--- config.mk ---
export PLATFORM = asap7
export DESIGN_NAME = alu_pipe
export DESIGN_NICKNAME = d
export VERILOG_FILES = /design/src/rtl/alu_pipe.sv
export SDC_FILE = /design/constraint.sdc
export NUM_CORES = 1
export LEC_CHECK = 0
export ABC_AREA = 1
export BUFFER_PORTS_ARGS = -buffer_cell BUFx2_ASAP7_75t_R
export CAP_MARGIN = 25
export CORE_ASPECT_RATIO = 1.2
export CORE_MARGIN = 1
export CORE_UTILIZATION = 25
export CORNER = BC
export DETAILED_ROUTE_END_ITERATION = 7
export GPL_ROUTABILITY_DRIVEN = 1
export PLACE_DENSITY = 0.48
export SYNTH_ARGS = -nofsm -noshare
export SYNTH_HDL_FRONTEND = slang
export SYNTH_SLANG_ARGS = --single-unit
--- constraint.sdc ---
# times in ps, capacitances in fF
create_clock -name clk -period 350 [get_ports clk]
set_input_delay 17.5 -clock clk [delete_from_list [all_inputs] [get_ports clk]]
set_output_delay 17.5 -clock clk [all_outputs]
set_load 0.5 [all_outputs]
--- src/rtl/alu_pipe.sv ---
// Pipelined WIDTH-bit ALU with valid/ready handshakes, a stored carry for ADC chains
// and an iterative shift-add multiplier; one operation in flight, all outputs registered.
module alu_pipe #(
    parameter int WIDTH = 8
) (
    input  logic             clk,
    input  logic             rst_n,
    input  logic             in_valid,
    output logic             in_ready,
    input  logic [WIDTH-1:0] a,
    input  logic [WIDTH-1:0] b,
    input  logic [2:0]       op,
    output logic             out_valid,
    input  logic             out_ready,
    output logic [WIDTH-1:0] result,
    output logic             cout,
    output logic             zero,
    output logic             neg,
    output logic             ovf,
    output logic             err,
    output logic             busy
);

    localparam logic [2:0] OP_ADD = 3'b000;
    localparam logic [2:0] OP_SUB = 3'b001;
    localparam logic [2:0] OP_AND = 3'b010;
    localparam logic [2:0] OP_OR  = 3'b011;
    localparam logic [2:0] OP_XOR = 3'b100;
    localparam logic [2:0] OP_ADC = 3'b101;
    localparam logic [2:0] OP_MUL = 3'b110;

    localparam int MSB = WIDTH - 1;
    localparam int CW  = (WIDTH > 2) ? $clog2(WIDTH) : 1;
    localparam logic [CW-1:0] CNT_LAST = CW'(WIDTH - 1);

    typedef enum logic [1:0] {
        ST_IDLE = 2'b00,
        ST_MUL  = 2'b01,
        ST_HOLD = 2'b10
    } state_t;

    state_t               state_r;
    logic                 carry_r;
    logic                 out_valid_r;
    logic [WIDTH-1:0]     result_r;
    logic                 cout_r;
    logic                 zero_r;
    logic                 neg_r;
    logic                 ovf_r;
    logic                 err_r;

    logic [2*WIDTH-1:0]   mcand_r;
    logic [WIDTH-1:0]     mplier_r;
    logic [2*WIDTH-1:0]   acc_r;
    logic [CW-1:0]        cnt_r;

    logic                 accept_s;
    logic                 carry_in_s;
    logic [WIDTH:0]       add_s;
    logic [WIDTH:0]       sub_s;
    logic [WIDTH-1:0]     alu_res_s;
    logic                 alu_cout_s;
    logic                 alu_ovf_s;
    logic                 alu_err_s;
    logic                 carry_upd_s;
    logic [2*WIDTH-1:0]   product_s;

    assign in_ready  = (state_r == ST_IDLE) && (!out_valid_r || out_ready);
    assign accept_s  = in_valid && in_ready;
    assign busy      = (state_r != ST_IDLE);
    assign out_valid = out_valid_r;
    assign result    = result_r;
    assign cout      = cout_r;
    assign zero      = zero_r;
    assign neg       = neg_r;
    assign ovf       = ovf_r;
    assign err       = err_r;

    // Partial product including the current multiplier bit; on the last step this is the full product.
    assign product_s = acc_r + (mplier_r[0] ? mcand_r : {(2*WIDTH){1'b0}});

    // Single-cycle ALU evaluation of the presented operands.
    always_comb begin
        carry_in_s  = (op == OP_ADC) ? carry_r : 1'b0;
        add_s       = {1'b0, a} + {1'b0, b} + {{WIDTH{1'b0}}, carry_in_s};
        sub_s       = {1'b0, a} - {1'b0, b};
        alu_res_s   = {WIDTH{1'b0}};
        alu_cout_s  = 1'b0;
        alu_ovf_s   = 1'b0;
        alu_err_s   = 1'b0;
        carry_upd_s = 1'b0;
        case (op)
            OP_ADD, OP_ADC: begin
                alu_res_s   = add_s[WIDTH-1:0];
                alu_cout_s  = add_s[WIDTH];
                alu_ovf_s   = (a[MSB] == b[MSB]) && (add_s[MSB] != a[MSB]);
                carry_upd_s = 1'b1;
            end
            OP_SUB: begin
                alu_res_s   = sub_s[WIDTH-1:0];
                alu_cout_s  = sub_s[WIDTH];
                alu_ovf_s   = (a[MSB] != b[MSB]) && (sub_s[MSB] != a[MSB]);
                carry_upd_s = 1'b1;
            end
            OP_AND:  alu_res_s = a & b;
            OP_OR:   alu_res_s = a | b;
            OP_XOR:  alu_res_s = a ^ b;
            OP_MUL:  alu_res_s = {WIDTH{1'b0}};
            default: alu_err_s = 1'b1;
        endcase
    end

    // Control FSM together with the output/flag registers and the stored carry.
    always_ff @(posedge clk or negedge rst_n) begin
        if (!rst_n) begin
            state_r     <= ST_IDLE;
            carry_r     <= 1'b0;
            out_valid_r <= 1'b0;
            result_r    <= {WIDTH{1'b0}};
            cout_r      <= 1'b0;
            zero_r      <= 1'b0;
            neg_r       <= 1'b0;
            ovf_r       <= 1'b0;
            err_r       <= 1'b0;
        end else begin
            case (state_r)
                ST_IDLE: begin
                    if (accept_s && (op == OP_MUL)) begin
                        state_r     <= ST_MUL;
                        out_valid_r <= 1'b0;
                    end else if (accept_s) begin
                        out_valid_r <= 1'b1;
                        result_r    <= alu_res_s;
                        cout_r      <= alu_cout_s;
                        zero_r      <= (alu_res_s == {WIDTH{1'b0}}) || alu_err_s;
                        neg_r       <= alu_res_s[MSB];
                        ovf_r       <= alu_ovf_s;
                        err_r       <= alu_err_s;
                        if (carry_upd_s) begin
                            carry_r <= alu_cout_s;
                        end
                    end else if (out_valid_r && out_ready) begin
                        out_valid_r <= 1'b0;
                    end
                end
                ST_MUL: begin
                    if (cnt_r == CNT_LAST) begin
                        state_r     <= ST_HOLD;
                        out_valid_r <= 1'b1;
                        result_r    <= product_s[WIDTH-1:0];
                        cout_r      <= |product_s[2*WIDTH-1:WIDTH];
                        zero_r      <= (product_s[WIDTH-1:0] == {WIDTH{1'b0}});
                        neg_r       <= product_s[MSB];
                        ovf_r       <= 1'b0;
                        err_r       <= 1'b0;
                    end
                end
                ST_HOLD: begin
                    if (out_ready) begin
                        state_r     <= ST_IDLE;
                        out_valid_r <= 1'b0;
                    end
                end
                default: begin
                    state_r     <= ST_IDLE;
                    out_valid_r <= 1'b0;
                end
            endcase
        end
    end

    // Shift-add multiplier datapath: one multiplier bit consumed per cycle.
    always_ff @(posedge clk or negedge rst_n) begin
        if (!rst_n) begin
            mcand_r  <= {(2*WIDTH){1'b0}};
            mplier_r <= {WIDTH{1'b0}};
            acc_r    <= {(2*WIDTH){1'b0}};
            cnt_r    <= {CW{1'b0}};
        end else if (accept_s && (op == OP_MUL)) begin
            mcand_r  <= {{WIDTH{1'b0}}, a};
            mplier_r <= b;
            acc_r    <= {(2*WIDTH){1'b0}};
            cnt_r    <= {CW{1'b0}};
        end else if (state_r == ST_MUL) begin
            acc_r    <= product_s;
            mcand_r  <= mcand_r << 1;
            mplier_r <= mplier_r >> 1;
            cnt_r    <= cnt_r + CW'(1);
        end
    end

endmodule

--- asap7_excerpts/config.mk ---
# Excerpt of asap7/config.mk
# A value set with ?= is a default, which the design's own settings replace.
export DONT_USE_CELLS          = *x1p*_ASAP7* *xp*_ASAP7*
export DONT_USE_CELLS          += SDF* ICG*
export MIN_ROUTING_LAYER       ?= M2
export MIN_CLK_ROUTING_LAYER   ?= M4
export MAX_ROUTING_LAYER       ?= M7
--- asap7_excerpts/tech.lef ---
# Excerpt of asap7/lef/asap7_tech_1x_201209.lef
LAYER M1
  TYPE ROUTING ;
  DIRECTION VERTICAL ;
  PITCH 0.036 ;
  WIDTH 0.018 ;
END M1
LAYER M2
  TYPE ROUTING ;
  DIRECTION HORIZONTAL ;
  WIDTH 0.018 ;
  PITCH 0.045 0.036 ;
END M2
LAYER M3
  TYPE ROUTING ;
  DIRECTION VERTICAL ;
  PITCH 0.036 ;
  WIDTH 0.018 ;
END M3
LAYER M4
  TYPE ROUTING ;
  DIRECTION HORIZONTAL ;
  PITCH 0.048 ;
  WIDTH 0.024 ;
END M4
LAYER M5
  TYPE ROUTING ;
  DIRECTION VERTICAL ;
  PITCH 0.048 ;
  WIDTH 0.024 ;
END M5
LAYER M6
  TYPE ROUTING ;
  DIRECTION HORIZONTAL ;
  PITCH 0.064 ;
  WIDTH 0.032 ;
END M6
LAYER M7
  TYPE ROUTING ;
  DIRECTION VERTICAL ;
  PITCH 0.064 ;
  WIDTH 0.032 ;
  TYPE ROUTING ;
  DIRECTION VERTICAL ;
END M7
# Excerpt of asap7/lef/asap7sc7p5t_28_R_1x_220121a.lef
SITE asap7sc7p5t
  CLASS CORE ;
  SIZE 0.054 BY 0.270 ;
END asap7sc7p5t
--- asap7_excerpts/setRC.tcl ---
# Excerpt of asap7/setRC.tcl
# Resistance in kohm and capacitance in fF, per um of wire. Final timing uses extracted values instead.
set_layer_rc -layer M2 -resistance 4.62311E-02 -capacitance 1.84542E-01
set_layer_rc -layer M3 -resistance 3.63251E-02 -capacitance 1.53955E-01
set_layer_rc -layer M4 -resistance 2.03083E-02 -capacitance 1.89434E-01
set_layer_rc -layer M5 -resistance 1.93005E-02 -capacitance 1.71593E-01
set_layer_rc -layer M6 -resistance 1.18619E-02 -capacitance 1.76146E-01
set_layer_rc -layer M7 -resistance 1.25311E-02 -capacitance 1.47030E-01
set_wire_rc -signal -resistance 3.23151E-02 -capacitance 1.73323E-01
set_wire_rc -clock -resistance 5.13971E-02 -capacitance 1.44549E-01
--- asap7_excerpts/cells.lib ---
/* Excerpt of the cell library that the flow read, with its values unchanged. Cells: for some kinds
   of gate, the type with the most instances after synthesis. It also covers part of the worst setup
   path after layout. Some of that path's arcs have their delay table, in full. Where several tables
   fit an arc's edges, the slowest sets its delay; tables that set no delay on this path are left
   out. The other tables are samples, cut to their first index points. All files have the units and
   conditions of the first. Everything else is left out. */
/* asap7/lib/NLDM/asap7sc7p5t_AO_RVT_FF_nldm_211120.lib.gz */
library (asap7sc7p5t_AO_RVT_FF_nldm_211120) {
  delay_model : table_lookup;
  capacitive_load_unit (1,ff);
  leakage_power_unit : "1pW";
  time_unit : "1ps";
  voltage_unit : "1V";
  nom_temperature : 0;
  nom_voltage : 0.77;
  operating_conditions (PVT_0P77V_0C) {
    process : 1;
    temperature : 0;
    voltage : 0.77;
  }
  lu_table_template (delay_template_7x7_x1) {
    variable_1 : input_net_transition;
    variable_2 : total_output_net_capacitance;
  }
  cell (AO21x1_ASAP7_75t_R) {
    area : 0.08748;
    leakage_power () {
      value : 82.0151;
    }
    pin (Y) {
      direction : output;
      function : "(A1 * A2) + (B)";
      max_capacitance : 46.08;
    }
    pin (A1) {
      direction : input;
      capacitance : 0.620008;
    }
    pin (A2) {
      direction : input;
      capacitance : 0.634173;
    }
    pin (B) {
      direction : input;
      capacitance : 0.634463;
    }
  }
  cell (AOI21x1_ASAP7_75t_R) {
    area : 0.11664;
    pin (Y) {
      direction : output;
      function : "(!A1 * !B) + (!A2 * !B)";
      max_capacitance : 23.04;
      timing () {
        related_pin : "A2";
        timing_sense : negative_unate;
        timing_type : combinational;
        cell_rise (delay_template_7x7_x1) {
          index_1 ("5, 10, 20, 40, 80, 160, 320");
          index_2 ("0.36, 0.72, 1.44, 2.88, 5.76, 11.52, 23.04");
          values ( \
            "6.61904, 7.57595, 9.43794, 13.1391, 20.4504, 35.0378, 64.2007", \
            "7.76555, 8.77546, 10.6628, 14.3608, 21.6687, 36.3202, 65.4578", \
            "9.39493, 10.5845, 12.7651, 16.7629, 24.143, 38.7732, 67.8957", \
            "11.7534, 13.1869, 15.8286, 20.4805, 28.7235, 43.594, 72.5818", \
            "15.2158, 17.0023, 20.3459, 26.1667, 36.0269, 52.7429, 82.5106", \
            "20.6427, 22.9044, 27.1395, 34.3163, 46.5634, 66.3428, 100.886", \
            "29.273, 32.1719, 37.6842, 47.0505, 62.379, 87.3435, 128.041" \
          );
        }
      }
    }
    pin (A1) {
      direction : input;
      capacitance : 1.23979;
    }
    pin (A2) {
      direction : input;
      capacitance : 1.08977;
    }
    pin (B) {
      direction : input;
      capacitance : 1.24162;
    }
  }
}
/* asap7/lib/NLDM/asap7sc7p5t_INVBUF_RVT_FF_nldm_220122.lib.gz */
library (asap7sc7p5t_INVBUF_RVT_FF_nldm_211120) {
  power_lut_template (power_template_7x7_x1) {
    variable_1 : input_transition_time;
    variable_2 : total_output_net_capacitance;
  }
  cell (INVx1_ASAP7_75t_R) {
    area : 0.04374;
    leakage_power () {
      value : 32.6162;
    }
    pin (Y) {
      direction : output;
      function : "!A";
      max_capacitance : 46.08;
      internal_power () {
        related_pin : "A";
        rise_power (power_template_7x7_x1) {
          index_1 ("5, 10");
          index_2 ("0.72, 1.44");
          values ( \
            "0.156114, 0.160783", \
            "0.150311, 0.153121" \
          );
        }
      }
    }
    pin (A) {
      direction : input;
      capacitance : 0.683716;
    }
  }
}
/* asap7/lib/NLDM/asap7sc7p5t_SIMPLE_RVT_FF_nldm_211120.lib.gz */
library (asap7sc7p5t_SIMPLE_RVT_FF_nldm_250407) {
  lu_table_template (delay_template_7x7) {
    variable_1 : input_net_transition;
    variable_2 : total_output_net_capacitance;
  }
  cell (FAx1_ASAP7_75t_R) {
    area : 0.20412;
    pin (CON) {
      direction : output;
      function : "(!A * !B) + (!A * !CI) + (!B * !CI)";
      max_capacitance : 46.08;
      timing () {
        related_pin : "CI";
        timing_sense : negative_unate;
        timing_type : combinational;
        when : "(!A * B)";
        cell_rise (delay_template_7x7) {
          index_1 ("5, 10, 20, 40, 80, 160, 320");
          index_2 ("0.72, 1.44, 2.88, 5.76, 11.52, 23.04, 46.08");
          values ( \
            "13.4748, 17.357, 24.9282, 39.8634, 69.5852, 128.93, 247.564", \
            "14.9002, 18.8075, 26.4331, 41.4159, 71.1427, 130.533, 249.192", \
            "17.9819, 21.8717, 29.5052, 44.5427, 74.3594, 133.754, 252.422", \
            "23.0376, 27.7676, 35.8551, 50.8996, 80.7694, 140.195, 258.893", \
            "29.8491, 36.0523, 46.5197, 63.7903, 93.7402, 153.196, 271.911", \
            "39.5308, 47.439, 60.9668, 83.2717, 119.301, 179.353, 298.026", \
            "53.6574, 63.7387, 81.1901, 110.409, 157.159, 230.078, 350.627" \
          );
        }
      }
    }
    pin (SN) {
      direction : output;
      function : "(A * B * !CI) + (A * !B * CI) + (!A * B * CI) + (!A * !B * !CI)";
      max_capacitance : 46.08;
    }
    pin (A) {
      direction : input;
      capacitance : 2.04328;
    }
    pin (B) {
      direction : input;
      capacitance : 2.24198;
    }
    pin (CI) {
      direction : input;
      capacitance : 1.65129;
    }
  }
  cell (NOR2x1_ASAP7_75t_R) {
    area : 0.08748;
    cell_leakage_power : 45.8729;
    leakage_power () {
      value : 45.8729;
    }
    pin (Y) {
      direction : output;
      function : "(!A * !B)";
      max_capacitance : 46.08;
    }
    pin (A) {
      direction : input;
      capacitance : 1.08944;
    }
    pin (B) {
      direction : input;
      capacitance : 1.10419;
    }
  }
  cell (XOR2x2_ASAP7_75t_R) {
    area : 0.16038;
    pin (Y) {
      direction : output;
      function : "(A * !B) + (!A * B)";
      max_capacitance : 92.16;
      timing () {
        related_pin : "A";
        timing_sense : positive_unate;
        timing_type : combinational;
        when : "!B";
        cell_fall (delay_template_7x7) {
          index_1 ("5, 10, 20, 40, 80, 160, 320");
          index_2 ("1.44, 2.88, 5.76, 11.52, 23.04, 46.08, 92.16");
          values ( \
            "18.7489, 21.3266, 25.5636, 32.9249, 46.6309, 73.4954, 126.992", \
            "20.2846, 22.86, 27.0952, 34.4645, 48.1726, 75.0396, 128.57", \
            "23.4707, 26.0325, 30.2648, 37.6291, 51.3328, 78.2185, 131.709", \
            "28.8609, 31.5017, 35.8033, 43.1942, 56.9436, 83.8125, 137.337", \
            "36.4853, 39.239, 43.6695, 51.2201, 65.0607, 91.9903, 145.508", \
            "47.3014, 50.3441, 55.0196, 62.7482, 76.6215, 103.519, 157.153", \
            "63.3813, 66.7317, 71.8856, 79.9796, 93.9777, 120.892, 174.429" \
          );
        }
      }
    }
    pin (A) {
      direction : input;
      capacitance : 0.995826;
    }
    pin (B) {
      direction : input;
      capacitance : 1.08174;
    }
  }
}
/* asap7/lib/NLDM/asap7sc7p5t_SEQ_RVT_FF_nldm_220123.lib */
library (asap7sc7p5t_SEQ_RVT_FF_nldm_220123) {
  power_lut_template (passive_power_template_7x1) {
    variable_1 : input_transition_time;
  }
  cell (DFFASRHQNx1_ASAP7_75t_R) {
    area : 0.37908;
    leakage_power () {
      value : 190.671;
    }
    pin (QN) {
      direction : output;
      function : "IQN";
      max_capacitance : 46.08;
    }
    pin (CLK) {
      direction : input;
      capacitance : 0.503152;
      internal_power () {
        when : "(!D * !RESETN * !SETN * !QN)";
        rise_power (passive_power_template_7x1) {
          index_1 ("5, 10");
          values ( \
            "0.3345, 0.32966" \
          );
        }
      }
    }
    pin (D) {
      direction : input;
      capacitance : 0.623429;
    }
    pin (RESETN) {
      direction : input;
      capacitance : 0.802909;
    }
    pin (SETN) {
      direction : input;
      capacitance : 1.16446;
    }
    ff (IQN,IQNN) {
      clear : "!SETN";
      clocked_on : "CLK";
      next_state : "!D";
      preset : "!RESETN";
    }
  }
}
# The excerpt's cells in the synthesized netlist

Cells by type:

| cell                          | count | area of all instances (sq um) |
|---|---|---|
| INVx1                         | 137   | 5.992 |
| NOR2x1                        | 65    | 5.686 |
| DFFASRHQNx1                   | 59    | 22.366 |
| AO21x1                        | 56    | 4.899 |
| AOI21x1                       | 25    | 2.916 |
| XOR2x2                        | 21    | 3.368 |
| FAx1                          | 6     | 1.225 |
| types not in the excerpt (30) | 235   | 25.092 |
| total                         | 604   | 71.544 |

# Worst setup path after layout, arc by arc

Extracted parasitics: loads include the wires, and delays are computed at the effective capacitance, not at the whole load.

Path kind: reg2reg
Launch clock arrival: 45.9 ps

Arc by arc:

| cell        | pins      | transitions  | wire delay to the input (ps) | input transition (ps) | load capacitance (fF) | arc delay (ps) |
|---|---|---|---|---|---|---|
| DFFASRHQNx1 | CLK -> QN | rise -> rise | 0.0                          | 14.5                  | 4.12                  | 53.1 |
| NOR2x1      | A -> Y    | rise -> fall | 0.1                          | 35.5                  | 1.68                  | 16.8 |
| XOR2x2      | A -> Y    | fall -> fall | 0.1                          | 18.5                  | 3.65                  | 26.6 |
| NAND3x1     | A -> Y    | fall -> rise | 0.2                          | 14.4                  | 2.29                  | 14.6 |
| NAND2x1     | B -> Y    | rise -> fall | 0.1                          | 23.2                  | 1.69                  | 11.0 |
| FAx1        | CI -> CON | fall -> rise | 0.1                          | 14.4                  | 2.22                  | 24.3 |
| NOR2x1      | A -> Y    | rise -> fall | 0.1                          | 42.3                  | 1.16                  | 16.0 |
| AOI21x1     | A2 -> Y   | fall -> rise | 0.1                          | 17.2                  | 6.13                  | 24.2 |
| OAI21x1     | A2 -> Y   | rise -> fall | 0.6                          | 41.7                  | 2.52                  | 15.3 |
| OAI21x1     | A2 -> Y   | fall -> rise | 0.2                          | 20.3                  | 1.13                  | 11.9 |
| NOR2x1      | B -> Y    | rise -> fall | 0.1                          | 18.8                  | 2.31                  | 13.5 |
| NAND2x1     | B -> Y    | fall -> rise | 0.2                          | 16.4                  | 1.09                  | 10.5 |
| NOR2x1      | A -> Y    | rise -> fall | 0.0                          | 12.0                  | 1.39                  | 10.7 |
| NAND3x1     | C -> Y    | fall -> rise | 0.1                          | 12.1                  | 1.21                  | 14.6 |
| OAI21x1     | A2 -> Y   | rise -> fall | 0.1                          | 17.5                  | 2.28                  | 11.5 |
| NAND2x2     | B -> Y    | fall -> rise | 0.2                          | 18.6                  | 0.71                  | 8.5 |

Arrival time: 331.1 ps
Required time: 383.5 ps
Setup slack: 52.4 ps

==> key figures <==
Status
  • Status: finished clean

Synth
  • Main flop type after synthesis: DFFASRHQNx1
  • Mapped cell area: ~72 µm²
  • Ys Warns: 1
  • Unique cell type count in the Yosys netlist: 37
  • Sequential fraction of the synthesis area: a little under a third
  • Cells after Synth: about 600
  • Avg Inst Size Synth: roughly 0.12 µm²
  • Seq cells post-synth: just under 60
  • Ys async rst share: between 90% and 100%

Global routing
  • M2 GRT Util: about an eighth
  • Gr usage total: a little under 6%
  • Largest net degree at the start of global routing: 60
  • Grt peak-use layer: M3
  • GR Overflow Total: 0
  • Vias in the first global route: 5008
  • First-pass GRT wire length: around 2700 µm
  • M3 usage: about an eighth
  • M4 Use GR: approximately 1.5%

Layout
  • Layout Cells excl Fill: 852
  • Sequential Area: between 20 and 25 µm²
  • Multi-input gate area: approximately 41 µm²
  • Final #Nets: 740
  • Total of fill cells in the finished design: between 1k and 1.5k
  • Layout area overhead: 15.2%
  • Ant. Diodes: 0
  • Fraction of layout cells with a size suffix above 1: between 20% and 30%

Floorplanning
  • I/O Pins: 39
  • Die width: approximately 17 µm
  • Rows: 68
  • Die Ht: ~21 µm
  • Die area: around 360 µm²
  • Core Region: 283 µm²
  • Starting density of the core: between 20% and 30%

Power
  • Total power: between 1000 and 1500 µW
  • Power Internal: approximately 780 µW
  • Clock Power Share: between 10% and 20%
  • Switch Pwr: between 500 and 600 µW
  • VDD IR max: 2900 µV
  • Pleak: 0.0429 µW
  • Flop pwr share: 30.7%
  • Comb pwr share: a little over half
  • Cell area power density: between 15000 and 20000 nW/µm²
  • Switching share of total power: between 40% and 50%

Placed design
  • Placed instance count: around 820
  • Pre-CTS setup slack: 52.5 ps
  • Placer Congestion: 0.549
  • Port buffer count: 38
  • DP Wirelength: around 1400 µm

STA
  • Slew @ Worst Pin: roughly 240 ps
  • Fin. max-slew vios: 0
  • TNS Setup: 0 ps
  • Period utilization: a little under nine tenths
  • Final hold vios: 0
  • Min Clock Period, post-route: between 200 and 300 ps
  • RSZ-0062 raised after global routing: false
  • Final setup margin: approximately 52 ps
  • Skew final: between 3 and 4 ps
  • Final hold slack: between 2 and 2.5 ps
  • FMAX: between 3000 and 4000 MHz
  • Finish-stage setup viols: 0
  • Max-slew headroom at the worst pin: between 20% and 30%

Clocking
  • Clk Latency, worst-skew pair: around 48 ps
  • H-tree levels: 3
  • Clock Tree Root: BUFx4
  • Reg clk slew, reported paths: 16 ps
  • Post-CTS setup buffer count: 0
  • Sinks on Clock Net: about 60
  • Clock tree buffer depth: 2
  • CTS Buf Count: 9
  • CTS tree: done

Flow run
  • Max Cap Violations: 0

Routing
  • Iteration-0 DRC Markers: 100
  • Detailed Routing Iterations Pass 1: 3
  • Final ANT Viol Nets: 0
  • WL final: 1710 µm
  • Drt via density: approximately 6.2
  • Drt drc: 0
  • Drt wl/cell: ~2 µm
  • DR vias: between 5k and 6k

Critical path
  • Worst setup EP type: flip-flop
  • Crit start category: flip-flop
  • CP Max Fanout: 5
  • Crit path DAT: 331 ps
  • WP data required: between 300 and 400 ps
  • Setup Crit Path Kind: reg -> reg

Hold path
  • Hold Path Class: in -> async
## per-layer routing
layer / up-vias / wire (µm)
M5: 0 / 30
M4: 31 / 82
M7: - / 0
M2: 3005 / 652
M1: 2107 / -
M3: 169 / 940
M6: 0 / 0
## power by group through the flow
stage | combinational [µW] | sequential, µW | clock (µW)
floorplan | 622 | 413 | 0
global placement | 731 | 422 | 0
detailed placement | 728 | 423 | 0
CTS | 733 | 417 | 214
global route | 767 | 422 | 223
finish | 727 | 415 | 210
## worst max-delay path: stages, from the launching register on
cell and delay (ps):
DFFASRHQNx1 53, NOR2x1 17, XOR2x2 27, NAND3x1 15
NAND2x1 11, FAx1 24, NOR2x1 16, AOI21x1 24
OAI21x1 15, OAI21x1 12, NOR2x1 14, NAND2x1 11
NOR2x1 11, NAND3x1 15, OAI21x1 12, NAND2x2 8
## state kept, by name (all words and copies together), names as in the netlist
| signal | cells |
|---|---|
| acc_r | 16 |
| mcand_r | 16 |
| mplier_r | 8 |
| result | 8 |
| cnt_r | 3 |
| state_r | 2 |
| carry_r | 1 |
| cout | 1 |
| err | 1 |
| out_valid | 1 |
| ovf | 1 |
| zero | 1 |
## placed cells by master (no fill, tap or decap)
master,n
XNOR2x2,5
NOR2x1,65
AOI211x1,3
AND5x1,1
OR4x1,2
OA31x2,1
AND3x1,28
AO21x1,56
INVx1,137
OA211x2,2
XOR2x2,21
OR3x1,4
INVx3,2
DFFASRHQNx1,59
BUFx12,2
NAND2x2,2
BUFx4,9
OAI22x1,1
INVx4,2
AO32x1,25
AO221x1,6
AOI22x1,4
MAJx2,2
AOI21x1,25
NAND3x1,5
OR3x2,1
NAND2x1,39
FAx1,6
TIEHIx1,59
AOI221x1,2
OA21x2,8
AO22x1,13
BUFx2,54
NOR2x2,1
BUFx3,5
OAI21x1,22
AND2x2,30
NOR3x1,2
OR2x2,5
## per-stage QoR
| step | utilization (%) | area (µm²) |
|---|---|---|
| CTS | 29.1 | 82.3 |
| floorplan | - | 74.1 |
| finish | 29.2 | 82.4 |
| global route | 29.2 | 82.4 |
| global placement | 28.2 | 79.6 |
| detailed placement | 28.2 | 79.6 |
## final timing paths
check                                        start                     end  slack [ps]  cells after the start
max                        mplier_r[0]$_DFFE_PN0P_        cout$_DFFE_PN0P_          52                     15
max in group asynchronous                    rst_n  mcand_r[9]$_DFFE_PN0P_         290                      1
min                                          rst_n        cout$_DFFE_PN0P_           2                      1
max reg2reg                mplier_r[0]$_DFFE_PN0P_        cout$_DFFE_PN0P_          52                     15
min in group clk                              a[5]  mcand_r[5]$_DFFE_PN0P_           4                      3
min reg2reg                  result[4]$_DFFE_PN0P_   result[4]$_DFFE_PN0P_          39                      1
## cell type report
class	instances	area share, %
Multi-Input combinational cell	387	50.3
Sequential cell	59	27.1
Inverter	138	7.38
Timing Repair Buffer	57	5.13
Tap cell	136	4.81
Tie cell	59	3.13
Clock buffer	13	1.86
Clock inverter	3	0.283
## synthesized netlist by cell type (all sizes together) (6+ instances only)
library cell,n,share of area (%)
OAI21,22,3.6
XOR2,21,4.7
NAND2,41,5.2
AO22,13,2.4
AND2,30,3.7
AND3,28,3.4
INV,138,8.5
AOI21,25,4.1
AO32,25,4.1
OA21,8,1.1
FA,6,1.7
NOR2,66,8.2
BUF,19,2.3
DFFASRHQN,59,31
AO221,6,1.2
AO21,56,6.8
## kinds of logic (layout without fill, tap and decap cells)
kind of cell,after synthesis,after routing,share of synthesized area (%)
AO/OA/AOI/OAI,168,168,26.3
XOR/XNOR,26,26,5.83
AND/OR/NAND/NOR,185,185,23.7
buffers and inverters,157,211,10.8
adder cells (fa/ha/maj),8,8,2.08
other,1,59,0.0611
flip-flops,59,59,31.3
## repair_timing
action                                  4_1_cts  5_1_grt
endpoints found under the setup margin        0        0
endpoints found under the hold margin        10        1
hold buffers                                 13        1
gates resized for setup                       0        0
No activity file was read; power rests on OpenSTA's default activity.
